`config.mk`:
```
export PLATFORM = ihp-sg13g2
export DESIGN_NAME = lsu_dmem_port
export DESIGN_NICKNAME = d
export VERILOG_FILES = /design/src/rtl/lsu_dmem_port.sv
export SDC_FILE = /design/constraint.sdc
export NUM_CORES = 1
export LEC_CHECK = 0
export BUFFER_PORTS_ARGS = -buffer_cell sg13g2_buf_2
export CORE_MARGIN = 24
export CORE_UTILIZATION = 52
export CTS_BUF_LIST = sg13g2_buf_8
export DETAILED_ROUTE_END_ITERATION = 12
export MAX_ROUTING_LAYER = Metal4
export PLACE_DENSITY = 0.85
export SYNTH_ARGS = -nofsm -noshare
export SYNTH_HDL_FRONTEND = slang
export SYNTH_SLANG_ARGS = --single-unit
```
`constraint.sdc`:
```
create_clock -name clk -period 2.3 [get_ports clk]
set_input_delay 0.23 -clock clk [delete_from_list [all_inputs] [get_ports clk]]
set_output_delay 0.23 -clock clk [all_outputs]
set_load 0.005 [all_outputs]
```
`src/rtl/lsu_dmem_port.sv`:
```
// lsu_dmem_port: load/store back end between the execute stage and data BRAM port B.
// Latency: response 2 cycles after the accept cycle (1 cycle for rejected requests); 1 request per 3 cycles.
// Backpressure: req_ready low outside IDLE or while BRAM reset is busy; response held until rsp_ready.
module lsu_dmem_port #(
  parameter int MEM_DEPTH = 4096,
  parameter int N_param   = 32
) (
  input  logic               clk,
  input  logic               reset,
  input  logic [N_param-1:0] memory_offset,
  input  logic               req_valid,
  output logic               req_ready,
  input  logic               req_we,
  input  logic [1:0]         req_size,
  input  logic               req_unsigned,
  input  logic [N_param-1:0] req_addr,
  input  logic [N_param-1:0] req_wdata,
  output logic               rsp_valid,
  input  logic               rsp_ready,
  output logic [N_param-1:0] rsp_rdata,
  output logic               rsp_err,
  output logic               data_mem_clkb,
  output logic               data_mem_enb,
  output logic               data_mem_rstb,
  output logic [3:0]         data_mem_web,
  output logic [N_param-1:0] data_mem_addrb,
  output logic [N_param-1:0] data_mem_dinb,
  input  logic [N_param-1:0] data_mem_doutb,
  input  logic               data_mem_rstb_busy
);

  localparam logic [N_param-1:0] DEPTH_W = N_param'(MEM_DEPTH);

  typedef enum logic [1:0] {IDLE, WAIT, RESP} state_t;

  state_t             state_q, state_d;
  logic               accept, req_bad, issue;
  logic [N_param-1:0] off;
  logic               lat_we, lat_unsigned;
  logic [1:0]         lat_size, lat_lane;
  logic [N_param-1:0] addrb_q, dinb_q;
  logic [3:0]         web_new;
  logic [N_param-1:0] dinb_new;
  logic [N_param-1:0] load_data;
  logic [7:0]         lane_b;
  logic [15:0]        lane_h;

  // Offset is taken modulo 2^32, so addresses below memory_offset wrap far out of range.
  assign off           = req_addr - memory_offset;
  assign req_ready     = (state_q == IDLE) & ~data_mem_rstb_busy & ~reset;
  assign accept        = req_valid & req_ready;
  assign issue         = accept & ~req_bad;
  assign data_mem_rstb = 1'b0;
  assign data_mem_clkb = clk;

  // Request legality: size encoding, natural alignment, BRAM range
  always_comb begin
    req_bad = 1'b0;
    case (req_size)
      2'b01:   req_bad = req_addr[0];
      2'b10:   req_bad = |req_addr[1:0];
      2'b11:   req_bad = 1'b1;
      default: req_bad = 1'b0;
    endcase
    if ({2'b00, off[N_param-1:2]} >= DEPTH_W) req_bad = 1'b1;
  end

  // Store byte enables and lane-replicated write data
  always_comb begin
    web_new  = 4'b0000;
    dinb_new = '0;
    if (req_we) begin
      case (req_size)
        2'b00: begin
          web_new  = 4'b0001 << off[1:0];
          dinb_new = {4{req_wdata[7:0]}};
        end
        2'b01: begin
          web_new  = off[1] ? 4'b1100 : 4'b0011;
          dinb_new = {2{req_wdata[15:0]}};
        end
        default: begin
          web_new  = 4'b1111;
          dinb_new = req_wdata;
        end
      endcase
    end
  end

  // Load lane select and sign/zero extension of the BRAM read word
  always_comb begin
    load_data = '0;
    lane_b    = data_mem_doutb[{lat_lane, 3'b000} +: 8];
    lane_h    = lat_lane[1] ? data_mem_doutb[31:16] : data_mem_doutb[15:0];
    if (!lat_we) begin
      case (lat_size)
        2'b00:   load_data = {{24{~lat_unsigned & lane_b[7]}}, lane_b};
        2'b01:   load_data = {{16{~lat_unsigned & lane_h[15]}}, lane_h};
        default: load_data = data_mem_doutb;
      endcase
    end
  end

  // State register
  always_ff @(posedge clk) begin
    if (reset) state_q <= IDLE;
    else       state_q <= state_d;
  end

  // Next state: rejected requests skip the BRAM read cycle
  always_comb begin
    state_d = state_q;
    case (state_q)
      IDLE:    if (accept) state_d = req_bad ? RESP : WAIT;
      WAIT:    state_d = RESP;
      RESP:    if (rsp_ready) state_d = IDLE;
      default: state_d = IDLE;
    endcase
  end

  // Outputs: BRAM port is driven in the accept cycle, address/data hold otherwise
  always_comb begin
    rsp_valid      = (state_q == RESP);
    data_mem_enb   = issue;
    data_mem_web   = issue ? web_new : 4'b0000;
    data_mem_addrb = issue ? {off[N_param-1:2], 2'b00} : addrb_q;
    data_mem_dinb  = issue ? dinb_new : dinb_q;
  end

  // Request latches and response registers
  always_ff @(posedge clk) begin
    if (reset) begin
      addrb_q      <= '0;
      dinb_q       <= '0;
      lat_we       <= 1'b0;
      lat_unsigned <= 1'b0;
      lat_size     <= 2'b00;
      lat_lane     <= 2'b00;
      rsp_rdata    <= '0;
      rsp_err      <= 1'b0;
    end else begin
      if (issue) begin
        addrb_q      <= data_mem_addrb;
        dinb_q       <= data_mem_dinb;
        lat_we       <= req_we;
        lat_unsigned <= req_unsigned;
        lat_size     <= req_size;
        lat_lane     <= off[1:0];
      end
      if (accept && req_bad) begin
        rsp_rdata <= '0;
        rsp_err   <= 1'b1;
      end else if (state_q == WAIT) begin
        rsp_rdata <= load_data;
        rsp_err   <= 1'b0;
      end
    end
  end

endmodule

```
# Yosys cells after proc, flatten, opt, wreduce, memory -nomap -nowiden
# Index checks and enable logic that the tools add are counted.
# classes
add_sub_neg,1
n_reduce_logical,8
multipliers,0
bitwise_logic,10
mux,19
shifts,2
n_eq_ne,8
n_lt_le_gt_ge,1
n_div,0
# op_table
cell,count
32-bit 2-to-1 mux,4
32-bit one-hot mux with 2 select lines,2
32-bit by 6-bit indexed part select with 8-bit output,1
32-bit subtractor,1
30-bit by 13-bit greater-or-equal comparator with 1-bit output (second input constant),1
16-bit 2-to-1 mux,1
4-bit 2-to-1 mux,3
4-bit one-hot mux with 2 select lines,1
1-bit AND,6
2-bit by 1-bit == test with 1-bit output (second input constant),3
2-bit == test (second input constant),3
2-bit logical NOT,3
2-bit 2-to-1 mux,3
2-bit one-hot mux with 3 select lines,1
1-bit inverter,4
2-bit OR reduction,2
1-bit by 2-bit << shifter with 4-bit output (first input constant),1
1-bit 2-to-1 mux,3
1-bit one-hot mux with 3 select lines,1
2-bit by 1-bit != test with 1-bit output (second input constant),1
2-bit != test (second input constant),1
2-bit AND reduction,1
2-bit nonzero test,1
1-bit logical AND,1
# totals
ram_bits,0
mem_bits_ro,0
output_inout_bits,106
latchBits,0
word_cells,58
register_bits,105
inputBits,137
mem_count,0

# Longest topological paths before layout
# Gate-level depths: netlist of run 1.
# logic_depth
depth_word,6
mapped_depth,15
depth_no_buf,10

==> results of run 1 <==
## cell usage after synthesis (17+ instances only)
library cell	count
nor2b_1	99
a221oi_1	55
xnor2_1	26
o21ai_1	83
xor2_1	17
inv_1	50
nor3_1	43
nand2b_1	52
nand2_1	97
nor2_1	96
nand4_1	18
a22oi_1	19
buf_1	59
mux2_1	110
a21oi_1	69
dfrbpq_1	105
and2_1	53
## flip-flops by register name (all words and copies together) (netlist names), 2 cells and up
| name | cells |
|---|---|
| lat_lane | 2 |
| lat_size | 2 |
| addrb_q | 32 |
| rsp_rdata | 32 |
| dinb_q | 32 |
| state_q | 2 |
## worst max-delay path by stage
| stage | from | endpoint | slack (ns) | depth (start not counted) |
|---|---|---|---|---|
| 2_1_floorplan | memory_offset[8] | data_mem_addrb[10] | 0.02 | 15 |
| 4_1_cts | req_addr[8] | data_mem_dinb[4] | -0.31 | 16 |
| 5_1_grt | memory_offset[10] | data_mem_dinb[26] | -0.65 | 15 |
| 3_3_place_gp | memory_offset[2] | data_mem_dinb[0] | -0.32 | 14 |
| 6_report | req_addr[8] | data_mem_dinb[25] | -0.52 | 15 |
| 3_5_place_dp | memory_offset[8] | data_mem_addrb[5] | -0.41 | 14 |
## routing by layer
| layer | vias to the layer above | global-route usage (%) | wire length, um | share of wire, % |
|---|---|---|---|---|
| Metal1 | 5510 | - | - | - |
| Metal5 | - | - | 0 | 0 |
| Metal2 | 5017 | 29.7 | 23500 | 47 |
| Metal3 | 615 | 18.4 | 21000 | 42 |
| Metal4 | 0 | 1.88 | 5100 | 10 |
## where the power goes
group	switching, W	internal (W)	total (W)
Sequential	0.00000142	0.00247	0.00247
Clock	0.000484	0.000652	0.00114
Combinational	0.000489	0.000405	0.000895
## stage by stage
stage          util (%)  instances
2_1_floorplan         -       1298
3_3_place_gp       68.8       1808
3_5_place_dp       68.8       1808
4_1_cts            72.8       1888
5_1_grt            74.6       1893
6_report           74.6       1893
## layout make-up
cell class	count	area [um^2]
clock buffer	21	481
clock inverter	7	38.1
fill	1416	7930
inverter	50	272
multi-input combinational	938	10300
sequential	105	5140
tie	106	769
timing repair buffer	666	6330
## cells by family (layout without fill, tap and decap cells)
| family | after synthesis | count (layout) | share of synthesized area, % |
|---|---|---|---|
| xor gates and xnor gates | 43 | 43 | 3.71 |
| DFF | 105 | 105 | 30.6 |
| and+or+nand+nor | 540 | 540 | 28.5 |
| muxes | 111 | 111 | 12.1 |
| other | 2 | 106 | 0.0863 |
| buffers and inverters | 149 | 744 | 9.45 |
| AOI/OAI and AO/OA | 244 | 244 | 15.6 |
## tightest hold or removal path: stages
cell	delay, ns
buf_2	0.07
nand2_1	0.08
o21ai_1	0.08
## timing repair
| action | CTS | global route |
|---|---|---|
| pin swaps | 28 | 41 |
| resized for setup | 41 | 51 |
| setup endpoints to repair | 69 | 168 |
| setup buffers | 53 | 28 |
| endpoints found under the hold margin | 0 | 0 |
==> out/metrics.csv, run 1 <==
metric,value,unit
outcome,"finished, violations left",
failing checks,"fanout limit, setup timing",
Crit. End Element,output port,
worst-skew pair later-pin latency,0.30,ns
crit path max fanout,8,
WS Path Type,in2out,
vias in the first global route,10890,
Reg2Reg Depth,12,
Hold Crit Start,req_valid,
final instance area,23300,um^2
Worst slew margin,73.2,%
GRT Resource Usage Total,16.8,%
global-route wire length before repair,72900,um
Placed Area,21500,um^2
Die H,228,um
max-fanout violation count,1,
vias per inst,5.89,
wire length per cell,26.2,um
Slew @ Worst Pin,0.671,ns
setup ws final,-0.523,ns
Mapped Cells,1194,
final period utilization,123,%
crit-path leading delay family,simple AND/OR/NAND/NOR gates,
Layout area overhead,38.4,%
Final Max Slew Viols,0,
flop-to-flop setup slack,0.51,ns
vias,11142,
Tot Pwr,0.00450,W
PD cells,193,nW/um^2
share of the synthesized area in the top cell type,30.6,%
cell taking the most area after synthesis,dfrbpq_1,
dpl hpwl,39200,um
WHS Endpoint,state_q[1]$_SDFFE_PP0P_,
cts hold-fix bufs,0,
"most common cell after layout, fill and taps aside",buf_1,
Initial Util,53.9,%
DRT iter0 DRCs,780,
die width,228,um
dominant synthesized flop cell,dfrbpq_1,
Crit path required time,2.07,ns
Worst path slowest cell,a221oi_1,
DRC,0,
CTS tree,built,
DRT antenna net count,0,
final wirelength,49700,um
Routability Congestion,0.763,
max-capacitance violation count,0,
Hold WS,0.212,ns
"FF+latch count, synth",105,
Mean Syn Cell Area,14.1,um^2
Worst setup SP type,primary input,
Max Fclk,354,MHz
crit-path max cell delay,0.36,ns
port buffer count,241,
Peak VDD IR,0.00439,V
"Warnings, synthesis",1,
final setup vio count,156,
num ports,243,
largest net degree at the start of global routing,17,
Overflow after GRT,0,
CP cell instances,buf_16 -> buf_1 -> nand2b_1 -> a21oi_1 -> nor4_2 -> a221oi_1 -> nor3_2 -> or2_1 -> a221oi_1 -> nand4_1 -> nor4_2 -> buf_8 -> buf_4 -> mux2_1 -> buf_2,
reg2reg start,state_q[0]$_SDFFE_PP0P_,
hold depth,3,
share of cells above drive strength 1,19.4,%
initial antenna violation count,0,
Leak Pwr,667,nW
DRT Pass-1 Iters,5,
Arrival @ worst endpoint,2.59,ns
die area,51900,um^2
row count,46,
Buf/Inv on CP,5,
post-place setup slack,-0.408,ns
# Taps,0,
"Seq/Total Area, Yosys",30.6,%
worst min-delay path class,in2reg,
Worst Skew,0.00898,ns
"Hold Violations, Final",0,
"Net count, final",2025,
RSZ-0062 raised after global routing,true,
Yosys cell types,37,
synth top area cells,"dfrbpq_1 (31%), mux2_1 (12%), nor2b_1 (5.3%)",
diodes inserted,0,
Post-Route Setup TNS,-38.15,ns
core area,31200,um^2
RR Endpoint,addrb_q[29]$_SDFFE_PP0P_,
clock-pin slew on the worst setup and hold paths,0.03,ns
Post-Syn Area,16800,um^2
most frequent cells in the layout,"buf_1 (361), buf_2 (260), mux2_1 (110)",
fin crit period,2.82,ns
(Power assumes the default switching activity.)
==> run 2, diff against run 1 <==
==> constraint.sdc (replaced) <==
create_clock -name clk -period 2.3 [get_ports clk]
set_input_delay 0.115 -clock clk [delete_from_list [all_inputs] [get_ports clk]]
set_output_delay 0.115 -clock clk [all_outputs]
set_load 0.005 [all_outputs]
==> out/metrics.csv, run 2 (synthesized netlist as in run 1, its figures left out) <==
metric,value,unit,change
# Taps,0,,unchanged
Placed Area,20600,um^2,-4.1%
crit-path leading delay family,simple AND/OR/NAND/NOR gates,,
DRT Pass-1 Iters,5,,unchanged
WS Path Type,in2out,,
Hold Crit Start,req_valid,,
clock-pin slew on the worst setup and hold paths,0.03,ns,about the same
final period utilization,108,%,-15 points
final wirelength,46100,um,-7.2%
WHS Endpoint,rsp_err$_SDFFE_PP0P_,,
DRC,0,,unchanged
DRT iter0 DRCs,752,,-3.6%
reg2reg start,state_q[1]$_SDFFE_PP0P_,,
Final Max Slew Viols,0,,unchanged
failing checks,"fanout limit, setup timing",,
Overflow after GRT,0,,unchanged
Max Fclk,404,MHz,+14%
flop-to-flop setup slack,0.44,ns,-0.07 ns
GR Util Metal3,17.7,%,-0.67 points
RR Endpoint,addrb_q[29]$_SDFFE_PP0P_,,
Leak Pwr,715,nW,+7.1%
outcome,"finished, violations left",,
share of cells above drive strength 1,20.3,%,+0.87 points
final setup vio count,65,,-58%
vias,10514,,-5.6%
die width,228,um,unchanged
Layout area overhead,31.2,%,
Buf/Inv on CP,7,,+2
Crit. End Element,output port,,
wire length per cell,26.2,um,about the same
CTS tree,built,,
crit path max fanout,8,,unchanged
RSZ-0062 raised after global routing,true,,
hold depth,3,,unchanged
PD cells,200,nW/um^2,+3.4%
biggest regs,"addrb_q (32), dinb_q (32), rsp_rdata (32)",,
port buffer count,241,,unchanged
dpl hpwl,37500,um,-4.1%
Arrival @ worst endpoint,2.36,ns,-0.23 ns
GRT Resource Usage Total,15.6,%,-1.2 points
Layout Cells excl Fill,1757,,-7.2%
largest net degree at the start of global routing,17,,unchanged
Peak VDD IR,0.00607,V,+38%
row count,46,,unchanged
Die H,228,um,unchanged
Routability Congestion,0.770,,+0.84%
"most common cell after layout, fill and taps aside",buf_2,,
vias per inst,5.98,,+1.7%
GR peak layer,Metal2,,
Metal4 GRT Util,1.02,%,-0.86 points
Worst path slowest cell,nor4_2,,
max-capacitance violation count,0,,unchanged
Hold WS,0.0603,ns,-0.152 ns
initial antenna violation count,0,,unchanged
"Net count, final",1889,,-6.7%
DRT antenna net count,0,,unchanged
setup ws final,-0.177,ns,+0.346 ns
final instance area,22100,um^2,-5.2%
GRT Metal2 Usage,27.5,%,-2.2 points
most frequent cells in the layout,"buf_2 (255), buf_1 (240), mux2_1 (110)",,
die area,51900,um^2,unchanged
"Hold Violations, Final",0,,unchanged
CP cell instances,buf_2 -> nor2b_1 -> buf_1 -> nor3_1 -> nand4_1 -> a21oi_2 -> or3_1 -> buf_1 -> a22oi_1 -> a22oi_1 -> nand4_1 -> nor4_2 -> buf_8 -> buf_16 -> buf_16 -> mux2_1 -> buf_2,,
max-fanout violation count,1,,unchanged
vias in the first global route,10180,,-6.5%
fin crit period,2.48,ns,-0.346 ns
num ports,243,,unchanged
Reg2Reg Depth,10,,-2
placed cells,1685,,-6.8%
Worst Skew,0.00413,ns,-0.00484 ns
diodes inserted,0,,unchanged
global-route wire length before repair,68000,um,-6.7%
Worst setup SP type,primary input,,
Worst slew margin,72.6,%,-0.60 points
crit-path max cell delay,0.25,ns,-0.11 ns
Initial Util,53.9,%,unchanged
core area,31200,um^2,unchanged
worst-skew pair later-pin latency,0.29,ns,about the same
Crit path required time,2.18,ns,+0.11 ns
worst min-delay path class,in2reg,,
Slew @ Worst Pin,0.686,ns,+0.0152 ns
==> run 2: cell types whose count changed in the layout (fill, tap and decap cells not counted), moves of 3 or more <==
| cell | delta |
|---|---|
| buf_1 | -121 |
| buf_8 | -6 |
| buf_2 | -5 |
| buf_16 | -4 |
| a21oi_1 | -3 |
| a21oi_2 | +3 |
| nand2b_1 | -3 |
| nand2b_2 | +3 |
| nor2b_1 | +3 |
| nor2b_2 | -3 |
==> run 2: power breakdown <==
part	internal (W)	total, W	switching, W
Sequential	0.00247	0.00247	0.000000824
Combinational	0.000354	0.000806	0.000452
Clock	0.000652	0.00113	0.000481
Total	0.00348	0.00441	0.000934
==> run 2: stage by stage <==
step                TNS (ns)  setup WS, ns  total power [W]  util, %
finish                 -8.33        -0.177          0.00441     70.7
global route          -17.91        -0.310          0.00458     70.7
CTS                    -2.22       -0.0738          0.00438     69.1
detailed placement    -16.74        -0.184          0.00323     66.0
global placement       -2.83       -0.0792          0.00321     66.0
floorplan                  0         0.253          0.00296        -
==> run 2: how the worst max path moves through the flow <==
stage	start	endpoint	slack [ns]	depth (start not counted)
after global placement	memory_offset[2]	data_mem_dinb[3]	-0.08	15
after CTS	memory_offset[11]	data_mem_dinb[2]	-0.07	16
after detailed placement	memory_offset[2]	data_mem_dinb[3]	-0.18	15
after floorplan	memory_offset[8]	data_mem_addrb[10]	0.25	15
after global routing	req_addr[0]	data_mem_dinb[30]	-0.31	17
final	memory_offset[7]	data_mem_dinb[2]	-0.18	17
==> run 2: layout make-up <==
class	count	area, um^2
clock buffer	21	481
multi-input combinational	938	10300
timing repair buffer	530	5080
tie	106	769
sequential	105	5140
clock inverter	7	38.1
inverter	50	274
fill	1531	9150
==> run 2: repair_timing <==
action / 4_1_cts / 5_1_grt
pin swaps: 28 / 35
setup endpoints to repair: 69 / 122
setup buffers: 31 / 22
hold buffers: 0 / 0
resized for setup: 22 / 54
==> run 2: worst register-to-register path, stage by stage, from the launching register on <==
cell,delay (ns)
dfrbpq_1,0.19
nor4_1,0.35
nand2_1,0.19
or4_1,0.25
nor4_2,0.18
buf_8,0.16
buf_16,0.09
buf_16,0.08
buf_1,0.09
buf_2,0.11
nor3_1,0.04
==> run 2: routing by layer <==
metal,part of all wire (%),vias to the layer above,routed length (um)
Metal1,-,5249,-
Metal2,47,4710,21800
Metal3,44,555,20500
Metal4,8.3,0,3810
Metal5,0,-,0
==> run 3, diff against run 2 <==
SETUP_SLACK_MARGIN = 0.2   (was default)
==> out/metrics.csv, run 3 (synthesized netlist as in run 1, its figures left out) <==
metric,value,unit,change
crit path max fanout,8,,unchanged
biggest regs,"addrb_q (32), dinb_q (32), rsp_rdata (32)",,
"Hold Violations, Final",0,,unchanged
vias per inst,5.95,,-0.63%
port buffer count,241,,unchanged
clock-pin slew on the worst setup and hold paths,0.04,ns,about the same
Initial Util,53.9,%,unchanged
Layout Cells excl Fill,1767,,+0.57%
# Taps,0,,unchanged
CP cell instances,buf_2 -> xnor2_1 -> and4_2 -> buf_1 -> buf_1 -> nand4_1 -> a21oi_1 -> or3_1 -> o21ai_1 -> nand2_1 -> nand4_1 -> buf_1 -> buf_1 -> buf_1 -> buf_1 -> buf_1 -> buf_1 -> buf_1 -> or4_1 -> buf_8 -> buf_16 -> buf_16 -> mux2_1,,
Crit path required time,2.47,ns,+0.29 ns
vias,10507,,-0.067%
final period utilization,110,%,+2.0 points
Slew @ Worst Pin,0.691,ns,+0.00465 ns
Routability Congestion,0.770,,unchanged
Post-Route Setup TNS,-16.52,ns,-8.20 ns
RSZ-0062 raised after global routing,true,,
"Net count, final",1899,,+0.53%
core area,31200,um^2,unchanged
Max Fclk,397,MHz,-1.8%
"most common cell after layout, fill and taps aside",buf_2,,
worst min-delay path class,in2reg,,
row count,46,,unchanged
wire length per cell,26.3,um,+0.12%
Worst path slowest cell,or4_1,,
routed wl Metal4,3600,um,-5.5%
global-route wire length before repair,68000,um,about the same
setup ws final,-0.222,ns,-0.0452 ns
die area,51900,um^2,unchanged
GRT Resource Usage Total,15.6,%,about the same
diodes inserted,0,,unchanged
placed cells,1685,,unchanged
CP dominant cell by count,buf_1,,
WL Metal3,20500,um,+0.36%
WS Path Type,in2reg,,
max-capacitance violation count,0,,unchanged
fill count,1486,,-2.9%
Worst slew margin,72.4,%,-0.19 points
Layout area overhead,33.3,%,
Buf/Inv on CP,13,,+6
PD cells,197,nW/um^2,-1.6%
cts hold-fix bufs,0,,unchanged
DRT antenna net count,0,,unchanged
DRT Pass-1 Iters,5,,unchanged
wire length on Metal2,22300,um,+2.1%
Worst Skew,0.00380,ns,-0.000335 ns
most frequent cells in the layout,"buf_2 (261), buf_1 (238), mux2_1 (110)",,
num ports,243,,unchanged
Die H,228,um,unchanged
Placed Area,20600,um^2,unchanged
DRT iter0 DRCs,807,,+7.3%
Levels on crit path,23,,+6
max-fanout violation count,1,,unchanged
Peak VDD IR,0.00723,V,+19%
Leak Pwr,704,nW,-1.4%
vias in the first global route,10183,,+0.029%
fin crit period,2.52,ns,+0.0452 ns
Final Max Slew Viols,0,,unchanged
CTS tree,built,,
final instance area,22400,um^2,+1.7%
Tot Pwr,0.00441,W,about the same
die width,228,um,unchanged
dpl hpwl,37500,um,unchanged
DRC,0,,unchanged
largest net degree at the start of global routing,17,,unchanged
outcome,"finished, violations left",,
initial antenna violation count,0,,unchanged
final wirelength,46400,um,+0.69%
Arrival @ worst endpoint,2.70,ns,+0.34 ns
Worst setup SP type,primary input,,
worst-skew pair later-pin latency,0.29,ns,about the same
hold depth,3,,unchanged
final setup vio count,112,,+72%
share of cells above drive strength 1,20.8,%,+0.56 points
crit-path leading delay family,simple AND/OR/NAND/NOR gates,,
failing checks,"fanout limit, setup timing",,
Overflow after GRT,0,,unchanged
Reg2Reg Depth,10,,unchanged
crit-path max cell delay,0.27,ns,+0.02 ns
Crit. End Element,flip-flop,,
==> run 3: cell types whose count changed in the layout (fill, tap and decap cells not counted), moves of 2 or more <==
cell | before | now
buf_4 | 6 | 4
buf_1 | 240 | 238
buf_2 | 255 | 261
buf_16 | 11 | 19
==> run 3: power breakdown <==
part	total [W]	switching [W]	internal [W]
clock	0.00113	0.000481	0.000652
sequential	0.00247	0.000000894	0.00247
combinational	0.000807	0.000452	0.000355
==> run 3: tightest hold or removal path: stages <==
cell	delay [ns]
buf_2	0.07
nand2_1	0.08
o21ai_1	0.07
==> run 3: area by class of cell <==
class                           instances  area, um^2  area share (%)
Multi-Input combinational cell        938       10300            45.8
Tie cell                              106         769            3.43
Clock buffer                           21         481            2.14
Timing Repair Buffer                  540        5450            24.3
Sequential cell                       105        5140            22.9
Inverter                               50         272            1.21
Clock inverter                          7        38.1           0.170
==> run 3: worst paths after layout <==
path                                          startpoint                  endpoint  slack [ns]
worst max register to register   state_q[1]$_SDFFE_PP0P_  addrb_q[29]$_SDFFE_PP0P_        0.39
worst min register to register  addrb_q[25]$_SDFFE_PP0P_  addrb_q[25]$_SDFFE_PP0P_        0.28
worst max-delay path                         req_addr[9]   addrb_q[4]$_SDFFE_PP0P_       -0.22
worst min-delay path                           req_valid      rsp_err$_SDFFE_PP0P_        0.08
==> run 3: stage by stage <==
step / hold slack (ns) / setup slack, ns / utilization [%]
finish: 0.0756 / -0.222 / 71.9
global route: 0.0745 / -0.306 / 71.9
CTS: 0.0480 / -0.0738 / 69.1
detailed placement: 0.168 / -0.184 / 66.0
global placement: 0.168 / -0.0792 / 66.0
floorplan: 0.168 / 0.253 / -
==> run 3: repair_timing <==
| item | in CTS | in global routing |
|---|---|---|
| setup buffers | 31 | 24 |
| gates resized for setup | 25 | 78 |
| pin swaps | 26 | 47 |
| endpoints found under the setup margin | 69 | 170 |
==> run 3: layer usage <==
layer,global-route usage [%],share of wire [%],up-vias
Metal5,-,0,-
Metal4,1.02,7.8,0
Metal3,17.7,44,512
Metal2,27.5,48,4734
Metal1,-,-,5261
